### src/rtl/seg7_pkg.sv
// Shared types and segment encodings for the multiplexed 7-segment scanner.
// Encodings are active-low, bit order gfedcba (bit0 = a).
package seg7_pkg;

  typedef logic [6:0] seg_t;

  localparam seg_t SEG_0   = 7'b1000000;
  localparam seg_t SEG_1   = 7'b1111001;
  localparam seg_t SEG_2   = 7'b0100100;
  localparam seg_t SEG_3   = 7'b0110000;
  localparam seg_t SEG_4   = 7'b0011001;
  localparam seg_t SEG_5   = 7'b0010010;
  localparam seg_t SEG_6   = 7'b0000010;
  localparam seg_t SEG_7   = 7'b1111000;
  localparam seg_t SEG_8   = 7'b0000000;
  localparam seg_t SEG_9   = 7'b0010000;
  localparam seg_t SEG_A   = 7'b0001000;
  localparam seg_t SEG_B   = 7'b0000011;
  localparam seg_t SEG_C   = 7'b1000110;
  localparam seg_t SEG_D   = 7'b0100001;
  localparam seg_t SEG_E   = 7'b0000110;
  localparam seg_t SEG_F   = 7'b0001110;
  localparam seg_t SEG_OFF = 7'h7F;

  typedef enum logic {
    BLANK,
    SHOW
  } scan_state_t;

endpackage

### src/rtl/seg7_decoder.sv
// Combinational hex nibble to active-low gfedcba segment pattern.
module seg7_decoder
  import seg7_pkg::*;
(
  input  logic [3:0] nibble_i,
  output seg_t       seg_o
);

  always_comb begin
    case (nibble_i)
      4'h0:    seg_o = SEG_0;
      4'h1:    seg_o = SEG_1;
      4'h2:    seg_o = SEG_2;
      4'h3:    seg_o = SEG_3;
      4'h4:    seg_o = SEG_4;
      4'h5:    seg_o = SEG_5;
      4'h6:    seg_o = SEG_6;
      4'h7:    seg_o = SEG_7;
      4'h8:    seg_o = SEG_8;
      4'h9:    seg_o = SEG_9;
      4'hA:    seg_o = SEG_A;
      4'hB:    seg_o = SEG_B;
      4'hC:    seg_o = SEG_C;
      4'hD:    seg_o = SEG_D;
      4'hE:    seg_o = SEG_E;
      default: seg_o = SEG_F;
    endcase
  end

endmodule

### src/rtl/seg7_scanner.sv
// Time-multiplexed common-anode display driver with a blanking gap before each
// digit and a frame-aligned double buffer so a new value never shows torn.
module seg7_scanner
  import seg7_pkg::*;
#(
  parameter int DIGITS       = 4,
  parameter int DWELL_CYCLES = 50000,
  parameter int BLANK_CYCLES = 500
) (
  input  logic                clock,
  input  logic                reset,
  input  logic [4*DIGITS-1:0] value,
  input  logic [DIGITS-1:0]   dp_in,
  input  logic                blank_lz,
  input  logic                load,
  output logic [6:0]          seg_n,
  output logic                dp_n,
  output logic [DIGITS-1:0]   an_n,
  output logic                frame_done
);

  localparam int MAX_CYC = (BLANK_CYCLES > DWELL_CYCLES) ? BLANK_CYCLES : DWELL_CYCLES;
  localparam int CNT_W   = $clog2(MAX_CYC + 1);
  localparam int DIG_W   = (DIGITS > 1) ? $clog2(DIGITS) : 1;

  localparam logic [CNT_W-1:0] BLANK_LAST = CNT_W'(BLANK_CYCLES - 1);
  localparam logic [CNT_W-1:0] DWELL_LAST = CNT_W'(DWELL_CYCLES - 1);
  localparam logic [DIG_W-1:0] DIG_LAST   = DIG_W'(DIGITS - 1);

  scan_state_t         state_q, state_d;
  logic [DIG_W-1:0]    digit_q, digit_d;
  logic [CNT_W-1:0]    cnt_q, cnt_d;
  logic                start_q;

  logic [4*DIGITS-1:0] disp_val_q, pend_val_q;
  logic [DIGITS-1:0]   disp_dp_q, pend_dp_q;
  logic                disp_blz_q, pend_blz_q, pend_valid_q;

  logic [DIGITS-1:0]   an_d;
  seg_t                seg_d, dec_seg;
  logic                dp_d, fd_d;
  logic                frame_boundary;
  logic [DIGITS-1:0]   suppress;
  logic                upper_zero;
  logic [3:0]          cur_nib;

  // start_q turns the first edge after reset into a frame start, so the first
  // frame also announces itself on frame_done.
  // NOTE: all always_comb outputs get a default first so no path leaves a latch.
  always_comb begin
    state_d = state_q;
    digit_d = digit_q;
    cnt_d   = cnt_q + 1'b1;
    if (start_q) begin
      state_d = BLANK;
      digit_d = '0;
      cnt_d   = '0;
    end else begin
      case (state_q)
        BLANK: begin
          if (cnt_q == BLANK_LAST) begin
            state_d = SHOW;
            cnt_d   = '0;
          end
        end
        default: begin
          if (cnt_q == DWELL_LAST) begin
            state_d = BLANK;
            cnt_d   = '0;
            digit_d = (digit_q == DIG_LAST) ? '0 : digit_q + 1'b1;
          end
        end
      endcase
    end
  end

  assign frame_boundary = !start_q && (state_q == SHOW) &&
                          (cnt_q == DWELL_LAST) && (digit_q == DIG_LAST);

  // NOTE: blocking assignments here accumulate "all higher nibbles zero" from
  // the top digit down within one evaluation; that is intended combinational use.
  always_comb begin
    upper_zero = 1'b1;
    suppress   = '0;
    for (int d = DIGITS - 1; d >= 0; d--) begin
      upper_zero  = upper_zero && (disp_val_q[4*d +: 4] == 4'h0);
      suppress[d] = disp_blz_q && upper_zero && (d != 0);
    end
  end

  assign cur_nib = disp_val_q[4*digit_d +: 4];

  seg7_decoder u_decoder (
    .nibble_i (cur_nib),
    .seg_o    (dec_seg)
  );

  // Outputs are computed from the next state so they change on the entry edge.
  always_comb begin
    an_d  = '1;
    seg_d = SEG_OFF;
    dp_d  = 1'b1;
    fd_d  = (state_d == BLANK) && (digit_d == '0) && (cnt_d == '0);
    if ((state_d == SHOW) && !suppress[digit_d]) begin
      an_d[digit_d] = 1'b0;
      seg_d         = dec_seg;
      dp_d          = ~disp_dp_q[digit_d];
    end
  end

  // NOTE: sequential state uses non-blocking assignments only, so every
  // register samples pre-edge values regardless of statement order.
  always_ff @(posedge clock or posedge reset) begin
    if (reset) begin
      state_q    <= BLANK;
      digit_q    <= '0;
      cnt_q      <= '0;
      start_q    <= 1'b1;
      an_n       <= '1;
      seg_n      <= SEG_OFF;
      dp_n       <= 1'b1;
      frame_done <= 1'b0;
    end else begin
      state_q    <= state_d;
      digit_q    <= digit_d;
      cnt_q      <= cnt_d;
      start_q    <= 1'b0;
      an_n       <= an_d;
      seg_n      <= seg_d;
      dp_n       <= dp_d;
      frame_done <= fd_d;
    end
  end

  // A load on the boundary edge lands in pending while the old pending moves up.
  always_ff @(posedge clock or posedge reset) begin
    if (reset) begin
      disp_val_q   <= '0;
      disp_dp_q    <= '0;
      disp_blz_q   <= 1'b0;
      pend_val_q   <= '0;
      pend_dp_q    <= '0;
      pend_blz_q   <= 1'b0;
      pend_valid_q <= 1'b0;
    end else begin
      if (frame_boundary && pend_valid_q) begin
        disp_val_q <= pend_val_q;
        disp_dp_q  <= pend_dp_q;
        disp_blz_q <= pend_blz_q;
      end
      if (load) begin
        pend_val_q   <= value;
        pend_dp_q    <= dp_in;
        pend_blz_q   <= blank_lz;
        pend_valid_q <= 1'b1;
      end else if (frame_boundary) begin
        pend_valid_q <= 1'b0;
      end
    end
  end

endmodule

### config.mk
export PLATFORM = asap7
export DESIGN_NAME = seg7_scanner
export DESIGN_NICKNAME = d
export VERILOG_FILES = /design/src/rtl/seg7_pkg.sv /design/src/rtl/seg7_decoder.sv /design/src/rtl/seg7_scanner.sv
export SDC_FILE = /design/constraint.sdc
export NUM_CORES = 1
export LEC_CHECK = 0
export BUFFER_PORTS_ARGS = -buffer_cell BUFx2_ASAP7_75t_R
export CAP_MARGIN = 10
export CORE_MARGIN = 3
export CORE_UTILIZATION = 64
export CORNER = WC
export CTS_CLUSTER_DIAMETER = 50
export DETAILED_ROUTE_END_ITERATION = 6
export PLACE_DENSITY = 0.84
export SYNTH_ARGS = -nofsm -noshare
export SYNTH_HDL_FRONTEND = slang
export SYNTH_SLANG_ARGS = --single-unit
### constraint.sdc
# times in ps, capacitances in fF
create_clock -name clock -period 1330 [get_ports clock]
set_input_delay 133 -clock clock [delete_from_list [all_inputs] [get_ports clock]]
set_output_delay 133 -clock clock [all_outputs]
set_load 1 [all_outputs]
# Yosys cells after proc, flatten, opt, wreduce, memory -nomap -nowiden
# Memory sizes are Yosys's and may differ from the RTL's.
# Index checks and enable logic that the tools add are counted.
word_totals:
  romBits: 112
  register_bits: 76
  word_cells: 71
  mem_count: 1
  inputBits: 24
memory_table:
  columns: ["name", "depth", "width", "read_ports", "rd_clocked_by_memory_dff", "write_ports", "line_no", "source"]
  rows:
  - ["(name not given)", 16, 7, 1, 0, 0, "seg7_decoder.sv:10", "case (nibble_i)"]
op_classes:
  n_mux: 23
  n_reduce_logical: 21
  shift: 1
  n_lt_le_gt_ge: 2
  add_sub_neg: 2
  bitwise_logic: 3
  n_eq_ne: 3
ops:
  columns: ["cell", "n"]
  rows:
  - ["$mux 16", 4]
  - ["$add 16x1->16 const B", 1]
  - ["$eq 16x16->1 const B", 1]
  - ["$eq 16x9->1 const B", 1]
  - ["$logic_not 16->1", 1]
  - ["$shiftx 16x5->4", 1]
  - ["$logic_and 1x1->1", 13]
  - ["$logic_not 4->1", 3]
  - ["$mux 1", 10]
  - ["$mux 2", 4]
  - ["$mux 7", 1]
  - ["$bmux 1 s2", 2]
  - ["$mux 4", 1]
  - ["$not 4->4", 1]
  - ["$lt 2x3->1 const B", 1]
  - ["$add 2x1->2 const B", 1]
  - ["$demux 1 s2", 1]
  - ["$eq 2x2->1 const B", 1]
  - ["$ge 2x1->1 const B", 1]
  - ["$logic_not 1->1", 2]
  - ["$logic_not 2->1", 1]
  - ["$not 1->1", 2]
  - ["$reduce_bool 2->1", 1]

# Depth between registers and ports, before layout
# Gate-level depths: netlist of the first run.
depth:
  word_depth: 11
  ltp_mapped: 12
  depth_no_buf: 9

# Modules after synthesis
# A second synthesis of the first run with hierarchy kept.
hier_totals:
  hier_cells: 369
  area_unflattened_um2: 56.760
modules_own_cells:
  columns: ["mod", "n_inst", "cells_each", "seq_area_each_um2", "area_per_inst_um2"]
  rows:
  - ["seg7_scanner", 1, 338, 28.810, 53.756]
  - ["seg7_decoder", 1, 31, 0.000, 3.003]

# Least setup slack after synthesis of the first run
# No wires, ideal clock.
synth_path:
  path_type: "register -> register"
  start: "register cnt_q[0]"
  end: "register cnt_q[15]"
  t_required_ps: 1297.0
  stages_incl_launch_ff: 11
  setup_time_ps: 33.0
  n_path_buf: 1
  setup_slack_ps: 659.4
  arrival_time_ps: 637.7
  cell_sequence: "DFFASRHQNx1 OR4x1 OR4x1 OR2x2 OR3x1 OR2x2 OR3x1 OR3x1 NAND2x1 OA211x2 BUFx3"
synth_via:
  elab_chain_len: 4
synth_rtl:
  columns: ["item", "line_no", "source"]
  rows:
  - ["start, declared", "seg7_scanner.sv:32", "logic [CNT_W-1:0] cnt_q, cnt_d;"]
  - ["start signal, assigned", "seg7_scanner.sv:126", "cnt_q <= cnt_d;"]
  - ["$add 16x1->16, or another cell as far along", "seg7_scanner.sv:53", "cnt_d = cnt_q + 1'b1;"]
  - ["$mux 16 (on tied branches)", "seg7_scanner.sv:61, seg7_scanner.sv:67", null]
  - ["$mux 16 (*)", "seg7_scanner.sv:59", "case (state_q)"]
  - ["$mux 16 (*)", "seg7_scanner.sv:54", "if (start_q) begin"]
  - ["named net cnt_d[15]", "seg7_scanner.sv:32", null]
# Mark *: on every way through the listed nets, which the timed path passes. The rest lies on a longest branch.
# A chain may end at the register's enable or synchronous reset.

# Final worst setup path of the first run
layout_path:
  start: "register cnt_q[0]"
  end: "register seg_n[0]"
layout_via:
  elab_chain_len: 9
layout_rtl:
  columns: ["item", "line_no", "source"]
  rows:
  - ["parallel branches: the longest is 8 deep, another holds $mem_v2 16x7", null, null]
  - ["$mux 7 (*)", "seg7_scanner.sv:104", "if ((state_d == SHOW) && !suppress[digit_d]) begin"]
  - ["named net seg_d[0]", "seg7_scanner.sv:40", "seg_t seg_d, dec_seg;"]
  - ["end signal, assigned", "seg7_scanner.sv:129", "seg_n <= seg_d;"]
  - ["end, declared", "seg7_scanner.sv:16", "output logic [6:0] seg_n,"]
# Mark *: on every way through the listed nets, which the timed path passes. The select of a mux whose other input is x is not followed.

==> out/results.ini, run 1 <==
[power]
p_leak_nw = 613
powerDensity_nw_per_um2 = 1210
vdd_drop_max_uv = 402

[cells_and_area]
diodes = 0
fill_cells = 418
nets = 485
layout-drive-gt1-share_pct = 28.1
area_delta_synth_final_pct = 15.3

[cts]
clkLatencyLatePin_ps = 99
cts_max_level = 3
clock_path_buffers = 2
cts_hold_buf = 0
numClockSinks = 76
cts_resized = 0
clkSlewWorstSetupHoldPaths_ps = 61
cts_setup_buffers = 0
root_buffer = BUFx2
cts_buffers = 9
cts_tree = done

[synthesis]
ys_types = 34
synth_comb_area_leader = simple AND/OR/NAND/NOR gates
synth-xor-area-share_pct = 0.874
yosysWarnings = 1
syn_inst = 351
synth.area.top_cells = DFFASRHQNx1 (52%), NAND2x1 (7.3%), OA21x2 (5.4%), AND2x2 (4.0%), AOI21x1 (3.2%)
synth_common_cells = DFFASRHQNx1 (76), NAND2x1 (46), INVx1 (32), OA21x2 (29), AND2x2 (25)
synthesis.area_sq_um = 55.0
ys.flop_type = DFFASRHQNx1
yosysTopAreaCellShare_pct = 52.4
avgSynthCellArea_sq_um = 0.157
synth-compound-area-share_pct = 19.1
synth_top_area_cell = DFFASRHQNx1
ys_ff_latch = 76
synth_fa_ha_area_share_pct = 0.238
yosysSeqAreaShare_pct = 52.4
yosysMostFrequentCell = DFFASRHQNx1
synth-simple-area-share_pct = 22.6
synth-async-reset-ratio_pct = 100

[critical_path]
slowest_stage = DFFASRHQNx1
reg2reg_depth = 9
cp_slowest_stage_delay_ps = 135
rr_startpoint = cnt_q[0]$_DFF_PP0_
cp_cell_sequence = OR4x1, NOR3x1, AO31x2, NAND3x2, AND2x4, AO221x2, XNOR2x2, AO21x1, AO221x1
crit_path_max_fanout = 14
required_ps = 1401
cp-start-kind = flip-flop
arrival_ps = 776
end_kind = flip-flop
crit_type = flip-flop to flip-flop
crit_path_start = cnt_q[0]$_DFF_PP0_

[place]
place_congestion = 0.551
dp_hpwl_um = 703
port_buffers = 36

[timing]
hold_viol = 0
whs_ps = 43.9
slew-limit-headroom_pct = 18.4
min_period_over_period_pct = 53.0
worst_slew_pin_slew_ps = 261
setup-tns-final_ps = 0
min_period_ps = 705
setup_viol = 0
rsz0062_at_grt = false
fmax_mhz = 1420
final_max_slew_viol_count = 0
finClkSkew_ps = 10.7

[route]
via_per_inst = 6.60
wl_per_cell_um = 1.73
vias = 3513
drt_first_pass_iters = 4
wl_m4_um = 126
top_layer_used = M5
routed_wl_um = 918
dr_wl_m3_um = 435
final_antenna_net_count = 0
drt_iter0_drc = 77
wl_m2_um = 327
route.detailed.drc = 0

[job]
cap_viol_max_count = 0

[floorplan]
rows = 33
coreArea_sq_um = 82.3
io_pins = 37
initial_core_util_pct = 66.9
dieArea_sq_um = 233
dieWidth_um = 15.3
die_y_um = 15.3

[grt]
grt_pass1_vias = 3072
overflow = 0
grt_pass1_wl_um = 1490
track_usage_pct = 4.87
grt_max_degree = 56

[min_path]
holdCritPathClass = primary input to async pin

[status]
outcome = completed

[cell families after synthesis]
group           after synthesis
compound gates               89
xor+xnor                      3
simple gates                133
fa+ha+maj                     1
other cells                   2
buf+inv                      47
flops                        76
[per-layer routing]
layer	up-vias	GRT usage [%]
M2	1959	10.5
M4	22	2.71
M6	0	0
M7	-	0
M5	0	1.71
M1	1339	-
M3	193	9.00
[through the flow]
step | cells | power [mW] | setup slack (ps) | instance area [sq um] | utilization, %
after floorplan | 426 | 0.0468 | 659 | 58.3 | -
final | 532 | 0.0765 | 625 | 63.4 | 77.1
after detailed placement | 516 | 0.0483 | 640 | 62.0 | 75.4
after global routing | 532 | 0.0791 | 607 | 63.4 | 77.1
after CTS | 532 | 0.0767 | 629 | 63.4 | 77.1
after global placement | 516 | 0.0481 | 651 | 62.0 | 75.4
[final cells by class]
class                      count  area, sq um  share of cell area (%)
sequential                    76         28.8                    45.4
inverter                      33         1.50                    2.37
timing repair buffer          38         2.81                    4.44
multi-input combinational    226         23.6                    37.2
tie                           77         3.37                    5.31
tap                           66         1.92                    3.03
clock buffer                  11         1.01                    1.59
clock inverter                 5        0.423                   0.667
[final timing paths]
check                                       endpoint  slack (ps)
setup / recovery                  seg_n[0]$_DFF_PP1_         625
hold / removal             pend_val_q[4]$_DFFE_PP0P_          44
setup reg to reg                  seg_n[0]$_DFF_PP1_         625
hold reg to reg            disp_val_q[3]$_DFFE_PP0P_          73
max in group asynchronous         seg_n[4]$_DFF_PP1_        1069
min in group clock         pend_val_q[7]$_DFFE_PP0P_          55
[cells in the final DEF, fill, tap and decap left out, drive strengths merged, types with 8 or more instances in the layout]
cell type and count:
OR2 8, NOR2 9, TIEHI 76, AO21 16, AO221 10, AND2 26, INV 38, BUF 49
OAI22 8, NAND2 46, OR3 12, AND3 16, DFFASRHQN 76, OA21 29, AOI21 15
[where the power goes]
part	switching (mW)	internal, mW
clock network	0.0184	0.0109
registers	0.00167	0.0380
logic	0.00398	0.00286
total	0.0241	0.0518
[worst max-delay path: cells and delay by family, from the launching register on]
family	cells	cell delay (ps)
flip-flops	1	135
AND/OR/NAND/NOR	4	255
AO/OA/AOI/OAI	4	225
XOR/XNOR	1	57
[registers in the layout (all words and copies together), names as in the netlist]
| name | cells |
|---|---|
| dp_n | 1 |
| disp_blz_q | 1 |
| an_n | 4 |
| pend_dp_q | 4 |
| pend_blz_q | 1 |
| state_q | 1 |
| disp_val_q | 16 |
| cnt_q | 16 |
| frame_done | 1 |
| pend_valid_q | 1 |
| seg_n | 7 |
| digit_q | 2 |
| pend_val_q | 16 |
| start_q | 1 |
| disp_dp_q | 4 |
No activity file was read; power rests on OpenSTA's default activity.
==> inputs of run 2 (changes only) <==
- CORE_UTILIZATION: 64 -> 54
- PLACE_DENSITY: 0.84 -> 0.76
- clock period: 1330 -> 575 ps (I/O delays scaled with it)
==> run 2 against run 1 <==
Effect of this change:
- the flow now finishes with violations (setup timing)
- clock power grew 140%
- combinational power grew to 3.0 times the previous value
- highest routed layer unchanged
- global-route usage is 0.052 points lower
- non-clock buffer count grew 104
- total power increased by 140%
==> out/results.ini, run 2 (synthesis gave the netlist of run 1 again) <==
[status]
outcome = finished, violations left
violations = setup timing

[timing]
hold_viol = 0  ; unchanged
setup_viol = 14  ; +14
rsz0062_at_grt = true
fmax_mhz = 1640  ; +16%
whs_ps = 9.07  ; -34.8 ps
worst_slew_pin_slew_ps = 258  ; -2.86 ps
min_period_ps = 610  ; -95.0 ps
slew-limit-headroom_pct = 19.3  ; +0.89 points
final_max_slew_viol_count = 0  ; unchanged
setup-tns-final_ps = -294  ; -294 ps
min_period_over_period_pct = 106  ; +53 points
worst_slack_ps = -34.7  ; -660 ps
finClkSkew_ps = 12.2  ; +1.49 ps

[place]
dp_hpwl_um = 771  ; +9.7%
dpl_cell_area_sq_um = 65.9  ; +6.3%
place_congestion = 0.562  ; +2.1%
dp_slack_ps = -29.0  ; -669 ps
port_buffers = 36  ; unchanged
dp_cells = 568  ; +10%

[route]
drt_iter0_drc = 106  ; +38%
drt_first_pass_iters = 4  ; unchanged
final_antenna_net_count = 0  ; unchanged
routed_wl_um = 1080  ; +17%
wl_per_cell_um = 1.67  ; -2.9%
route.detailed.drc = 0  ; unchanged
via_per_inst = 6.18  ; -6.4%
vias = 3975  ; +13%

[job]
cap_viol_max_count = 0  ; unchanged

[floorplan]
dieWidth_um = 16.1  ; +5.4%
die_y_um = 16.1  ; +5.4%
io_pins = 37  ; unchanged
rows = 36  ; +9.1%
coreArea_sq_um = 97.6  ; +19%
dieArea_sq_um = 259  ; +11%
initial_core_util_pct = 56.4  ; -11 points

[cts]
cts_buffers = 9  ; unchanged
numClockSinks = 76  ; unchanged
cts_max_level = 3  ; unchanged
clkSlewWorstSetupHoldPaths_ps = 64  ; +3 ps
clkLatencyLatePin_ps = 101  ; +2 ps
cts_tree = done
clock_path_buffers = 2  ; unchanged
root_buffer = BUFx2

[critical_path]
reg2reg_to = cnt_q[14]$_DFF_PP0_
worstSetupEndpoint = cnt_q[14]$_DFF_PP0_
crit_path_start = cnt_q[0]$_DFF_PP0_
rr_startpoint = cnt_q[0]$_DFF_PP0_
end_kind = flip-flop
crit_type = flip-flop to flip-flop
cp-start-kind = flip-flop
required_ps = 644  ; -757 ps
reg2reg_depth = 11  ; +2
crit_path_max_fanout = 4  ; -10
r2r_slack_ps = -35  ; -660 ps
arrival_ps = 679  ; -97 ps

[power]
vdd_drop_max_uv = 915  ; +130%
p_leak_nw = 817  ; +33%
p_total_mw = 0.182  ; +140%
powerDensity_nw_per_um2 = 2500  ; +110%

[grt]
track_usage_pct = 4.82  ; -0.052 points
grt_pass1_vias = 3663  ; +19%
grt_pass1_wl_um = 1680  ; +12%
overflow = 0  ; unchanged
grt_max_degree = 43  ; -23%

[cells_and_area]
multiInputGateArea_sq_um = 24.2  ; +2.8%
design_area_sq_um = 72.8  ; +15%
diodes = 0  ; unchanged
post-route-util_pct = 74.6  ; -2.5 points
final_common_cell = BUFx2
layout_common_cells = BUFx2 (127), DFFASRHQNx1 (76), TIEHIx1 (76)
stdcell_count = 643  ; +21%
largestRegisters = cnt_q: 16 flops, disp_val_q: 16 flops, pend_val_q: 16 flops
register_area_sq_um = 28.8  ; unchanged
layout-drive-gt1-share_pct = 42.6  ; +14 points
nets = 591  ; +22%
fill_cells = 469  ; +12%
area_delta_synth_final_pct = 32.4

[min_path]
holdCritPathClass = primary input to flip-flop

## run 2: cell count changes in the layout (fill, tap and decap cells not counted), moves of 2 or more
cell | previous run | this run
AO21x1 | 16 | 14
AO21x2 | 0 | 3
BUFx2 | 46 | 127
BUFx3 | 0 | 16
BUFx6f | 0 | 8
INVx4 | 2 | 0
NOR2x1 | 9 | 6
NOR2x2 | 0 | 3
## run 2: where the power goes
| part | switching [mW] | internal [mW] |
|---|---|---|
| Sequential | 0.00302 | 0.0880 |
| Clock | 0.0437 | 0.0261 |
| Combinational | 0.0110 | 0.00972 |
| Total | 0.0577 | 0.124 |
## run 2: what timing repair did
item | in CTS | in global routing
setup endpoints to repair | 16 | 16
pin swaps | 8 | 24
hold endpoints to repair | 47 | 14
hold buffers | 23 | 14
resized for setup | 3 | 20
setup buffers | 6 | 15
cloned | 1 | 1
## run 2: routing by layer
metal | GRT usage (%) | vias up | wire length (um)
M1 | - | 1556 | -
M2 | 9.72 | 2158 | 367
M3 | 9.69 | 232 | 541
M4 | 2.32 | 29 | 134
M5 | 1.73 | 0 | 33
M6 | 0 | 0 | 0
M7 | 0 | - | 0
## run 2: final cells by class
cell class	instances	share of cell area, %
clock buffer	11	1.42
clock inverter	4	0.801
inverter	33	2.08
multi-input combinational	228	33.3
sequential	76	39.6
tap	72	2.88
tie	77	4.62
timing repair buffer	142	15.3
## run 2: critical path, cell delays in order (launching register included)
cell	delay, ps
DFFASRHQNx1	106
OR4x1	77
BUFx3	37
OR4x1	55
OR2x2	40
OR3x1	45
OR2x2	38
OR3x1	49
BUFx2	34
OR2x2	39
NAND2x1	19
AND3x1	40
## run 2: worst min-delay path by stage
| stage | from | endpoint | slack, ps | cells after the start |
|---|---|---|---|---|
| 6_report | blank_lz | pend_blz_q$_DFFE_PP0P_ | 9 | 3 |
| 5_1_grt | blank_lz | pend_blz_q$_DFFE_PP0P_ | 0.7 | 3 |
| 4_1_cts | value[10] | pend_val_q[10]$_DFFE_PP0P_ | 2 | 3 |
| 3_5_place_dp | pend_val_q[4]$_DFFE_PP0P_ | disp_val_q[4]$_DFFE_PP0P_ | 84 | 1 |
| 3_3_place_gp | pend_val_q[7]$_DFFE_PP0P_ | disp_val_q[7]$_DFFE_PP0P_ | 83 | 1 |
| 2_1_floorplan | load | pend_valid_q$_DFFE_PP0P_ | 64 | 1 |
==> inputs of run 3 (changes only) <==
- ABC_AREA: unset -> 1
- CORE_UTILIZATION: 54 -> 30
- PLACE_DENSITY: 0.76 -> 0.47
- SYNTH_HIERARCHICAL: unset -> 1
- SYNTH_MINIMUM_KEEP_SIZE: unset -> 0
==> run 3 against run 2 <==
Effect of this change:
- the run still ends with setup timing unresolved
- critical path depth up 7
- final cell count up 15%
- combinational power down 9.8%
- clock skew down 4.6 ps
- fmax up 0.85%
- via count down 0.13%
- highest routed layer unchanged
==> out/results.ini, run 3 <==
[timing]
rsz0062_at_grt = true
min_period_over_period_pct = 105  ; -0.89 points
fmax_mhz = 1650  ; +0.85%
setup-tns-final_ps = -144  ; +150 ps
setup_viol = 7  ; -7
hold_viol = 0  ; unchanged
final_max_slew_viol_count = 0  ; unchanged
slew-limit-headroom_pct = 18.0  ; -1.3 points
finClkSkew_ps = 7.64  ; -4.58 ps
min_period_ps = 605  ; -5.13 ps
worst_slack_ps = -29.6  ; +5.13 ps
worst_slew_pin_slew_ps = 262  ; +4.03 ps

[cells_and_area]
design_area_sq_um = 79.2  ; +8.7%
largestRegisters = cnt_q: 16 flops, disp_val_q: 16 flops, pend_val_q: 16 flops
layout_common_cells = BUFx2 (113), DFFASRHQNx1 (76), TIEHIx1 (76)
final_common_cell = BUFx2
area_delta_synth_final_pct = 28.9
nets = 652  ; +10%
diodes = 0  ; unchanged
layout-drive-gt1-share_pct = 37.6  ; -5.0 points

[synthesis]
synth_fa_ha_area_share_pct = 0  ; -0.24 points
synthesis.area_sq_um = 61.4  ; +12%
yosysSeqAreaShare_pct = 46.9  ; -5.5 points
yosysWarnings = 33  ; +32
synth_common_cells = DFFASRHQNx1 (76), NOR2x1 (63), INVx1 (49), NAND2x1 (38), AO21x1 (33)
yosysTopAreaCellShare_pct = 46.9  ; -5.5 points
synth-compound-area-share_pct = 14.7  ; -4.4 points
synth.area.top_cells = DFFASRHQNx1 (47%), NOR2x1 (9.0%), OAI21x1 (5.5%), NAND2x1 (5.4%), AO21x1 (4.7%)
ys_types = 34  ; unchanged
synth-async-reset-ratio_pct = 100  ; unchanged
synth_comb_area_leader = simple AND/OR/NAND/NOR gates
ys_ff_latch = 76  ; unchanged
ys.flop_type = DFFASRHQNx1
yosysMostFrequentCell = DFFASRHQNx1
avgSynthCellArea_sq_um = 0.146  ; -6.7%
syn_inst = 420  ; +20%
synth-simple-area-share_pct = 29.4  ; +6.8 points
synth-xor-area-share_pct = 0.783  ; -0.091 points
synth_top_area_cell = DFFASRHQNx1

[grt]
overflow = 0  ; unchanged
grt_pass1_vias = 3825  ; +4.4%
grt_max_degree = 44  ; +2.3%
track_usage_pct = 3.52  ; -1.3 points
grt_pass1_wl_um = 1890  ; +13%

[route]
drt_first_pass_iters = 3  ; -1
drt_iter0_drc = 87  ; -18%
via_per_inst = 5.39  ; -13%
routed_wl_um = 1130  ; +5.2%
wl_m4_um = 102  ; -24%
final_antenna_net_count = 0  ; unchanged
dr_wl_m3_um = 496  ; -8.3%
route.detailed.drc = 0  ; unchanged
vias = 3970  ; -0.13%
wl_m2_um = 508  ; +38%
wl_per_cell_um = 1.54  ; -8.2%

[min_path]
whs_path_depth = 3  ; unchanged
worstHoldEndpoint = pend_val_q[4]$_DFFE_PP0P_
holdCritPathClass = primary input to flip-flop
min-delay-start = value[4]

[place]
dp_slack_ps = -55.3  ; -26.3 ps
place_congestion = 0.525  ; -6.7%
port_buffers = 36  ; unchanged
dpl_cell_area_sq_um = 73.7  ; +12%
dp_hpwl_um = 877  ; +14%

[critical_path]
crit_path_max_fanout = 7  ; +3
required_ps = 643  ; about the same
slowest_stage = DFFASRHQNx1
reg2reg_depth = 18  ; +7
crit_path_start = cnt_q[15]$_DFF_PP0_
cp-start-kind = flip-flop
crit_family = simple AND/OR/NAND/NOR gates
reg2reg_to = seg_n[3]$_DFF_PP1_
cp_slowest_stage_delay_ps = 103  ; -3 ps
cpMostUsedCell = NAND2x2
cp_num_buf_inv = 5  ; +3
cp_cell_sequence = INVx1, NAND2x1, NOR2x1, NAND2x2, NOR2x2, NAND2x2, AOI21x1, NAND2x2, BUFx3, AO21x1, OAI21x1, BUFx6f, INVx8, OAI21x1, NAND3x2, NAND2x2, INVx2, NAND2x2
rr_startpoint = cnt_q[15]$_DFF_PP0_
r2r_slack_ps = -30  ; +5 ps
end_kind = flip-flop
crit_type = flip-flop to flip-flop
arrival_ps = 673  ; -6 ps

[floorplan]
coreArea_sq_um = 200  ; +110%
dieWidth_um = 20.3  ; +26%
initial_core_util_pct = 30.7  ; -26 points
die_y_um = 20.3  ; +26%
rows = 52  ; +44%
io_pins = 37  ; unchanged
dieArea_sq_um = 412  ; +59%

[cts]
clkSlewWorstSetupHoldPaths_ps = 43  ; -21 ps
root_buffer = BUFx4
cts_max_level = 3  ; unchanged
cts_tree = done
clock_path_buffers = 2  ; unchanged
numClockSinks = 76  ; unchanged
cts_buffers = 9  ; unchanged
clkLatencyLatePin_ps = 96  ; -5 ps

[status]
outcome = finished, violations left
violations = setup timing

[power]
vdd_drop_max_uv = 888  ; -2.9%
p_leak_nw = 937  ; +15%
powerDensity_nw_per_um2 = 2360  ; -5.7%

[job]
cap_viol_max_count = 0  ; unchanged

run 3: cell types whose count changed in the layout (fill, tap and decap cells not counted), moves of 11 or more:
cell / change
AND2x2: -17
AO21x1: +19
BUFx2: -14
INVx1: +11
NAND2x1: -12
NAND2x2: +24
NOR2x1: +55
OAI21x1: +25
run 3: logic make-up after synthesis:
family          count (synthesis)
buf+inv                        76
other cells                     2
compound gates                 88
simple gates                  175
xor+xnor                        3
flops                          76
run 3: metrics by stage:
stage	cells	utilization, %	total power, mW	hold WS (ps)
2_1_floorplan	495	-	0.104	67.4
3_3_place_gp	683	36.8	0.109	82.9
4_1_cts	731	39.2	0.189	4.88
3_5_place_dp	683	36.8	0.109	82.9
6_report	737	39.5	0.187	7.95
5_1_grt	737	39.5	0.195	0.0790
run 3: per-layer routing:
metal,part of all wire (%),global-route usage [%],vias up
M5,2.3,1.14,0
M6,0,0,0
M3,44,6.22,113
M4,9.0,1.77,20
M7,0,0,-
M2,45,8.18,2178
M1,-,-,1659
run 3: report_power, final:
| part | internal [mW] | leakage [nW] | total (mW) | switching (mW) |
|---|---|---|---|---|
| sequential | 0.0860 | 168 | 0.0890 | 0.00285 |
| clock | 0.0286 | 27.4 | 0.0786 | 0.0500 |
| combinational | 0.00795 | 742 | 0.0193 | 0.0106 |
run 3: what timing repair did:
action                     CTS  global route
gates resized for setup     14             4
pin swaps                   19            26
cloned                       1             0
setup buffers                9             3
setup endpoints to repair    7             7
hold buffers                22             3
hold endpoints to repair    34             3
run 3: cell type report:
cell class	count	area [sq um]
clock inverters	7	0.933
clock buffers	9	0.919
flip-flops and latches	76	28.8
fillers	1030	121
repair buffers	139	11.0
multi-input cells	267	28.1
inverters	58	2.96
well taps	104	3.03
tie cells	77	3.37
run 3: how the worst max path moves through the flow:
stage | to | slack (ps) | cells past startpoint
floorplan | seg_n[0]$_DFF_PP1_ | -47 | 18
global placement | seg_n[3]$_DFF_PP1_ | -55 | 17
detailed placement | seg_n[3]$_DFF_PP1_ | -55 | 17
CTS | seg_n[0]$_DFF_PP1_ | -33 | 18
global route | seg_n[3]$_DFF_PP1_ | -57 | 18
finish | seg_n[3]$_DFF_PP1_ | -30 | 18
run 3: worst reg2reg max path, delay by kind of cell (launching register included):
kind	cells	stage delay, ps
flip-flops	1	103
AO/OA/AOI/OAI	4	129
buffers and inverters	5	137
AND/OR/NAND/NOR	9	209
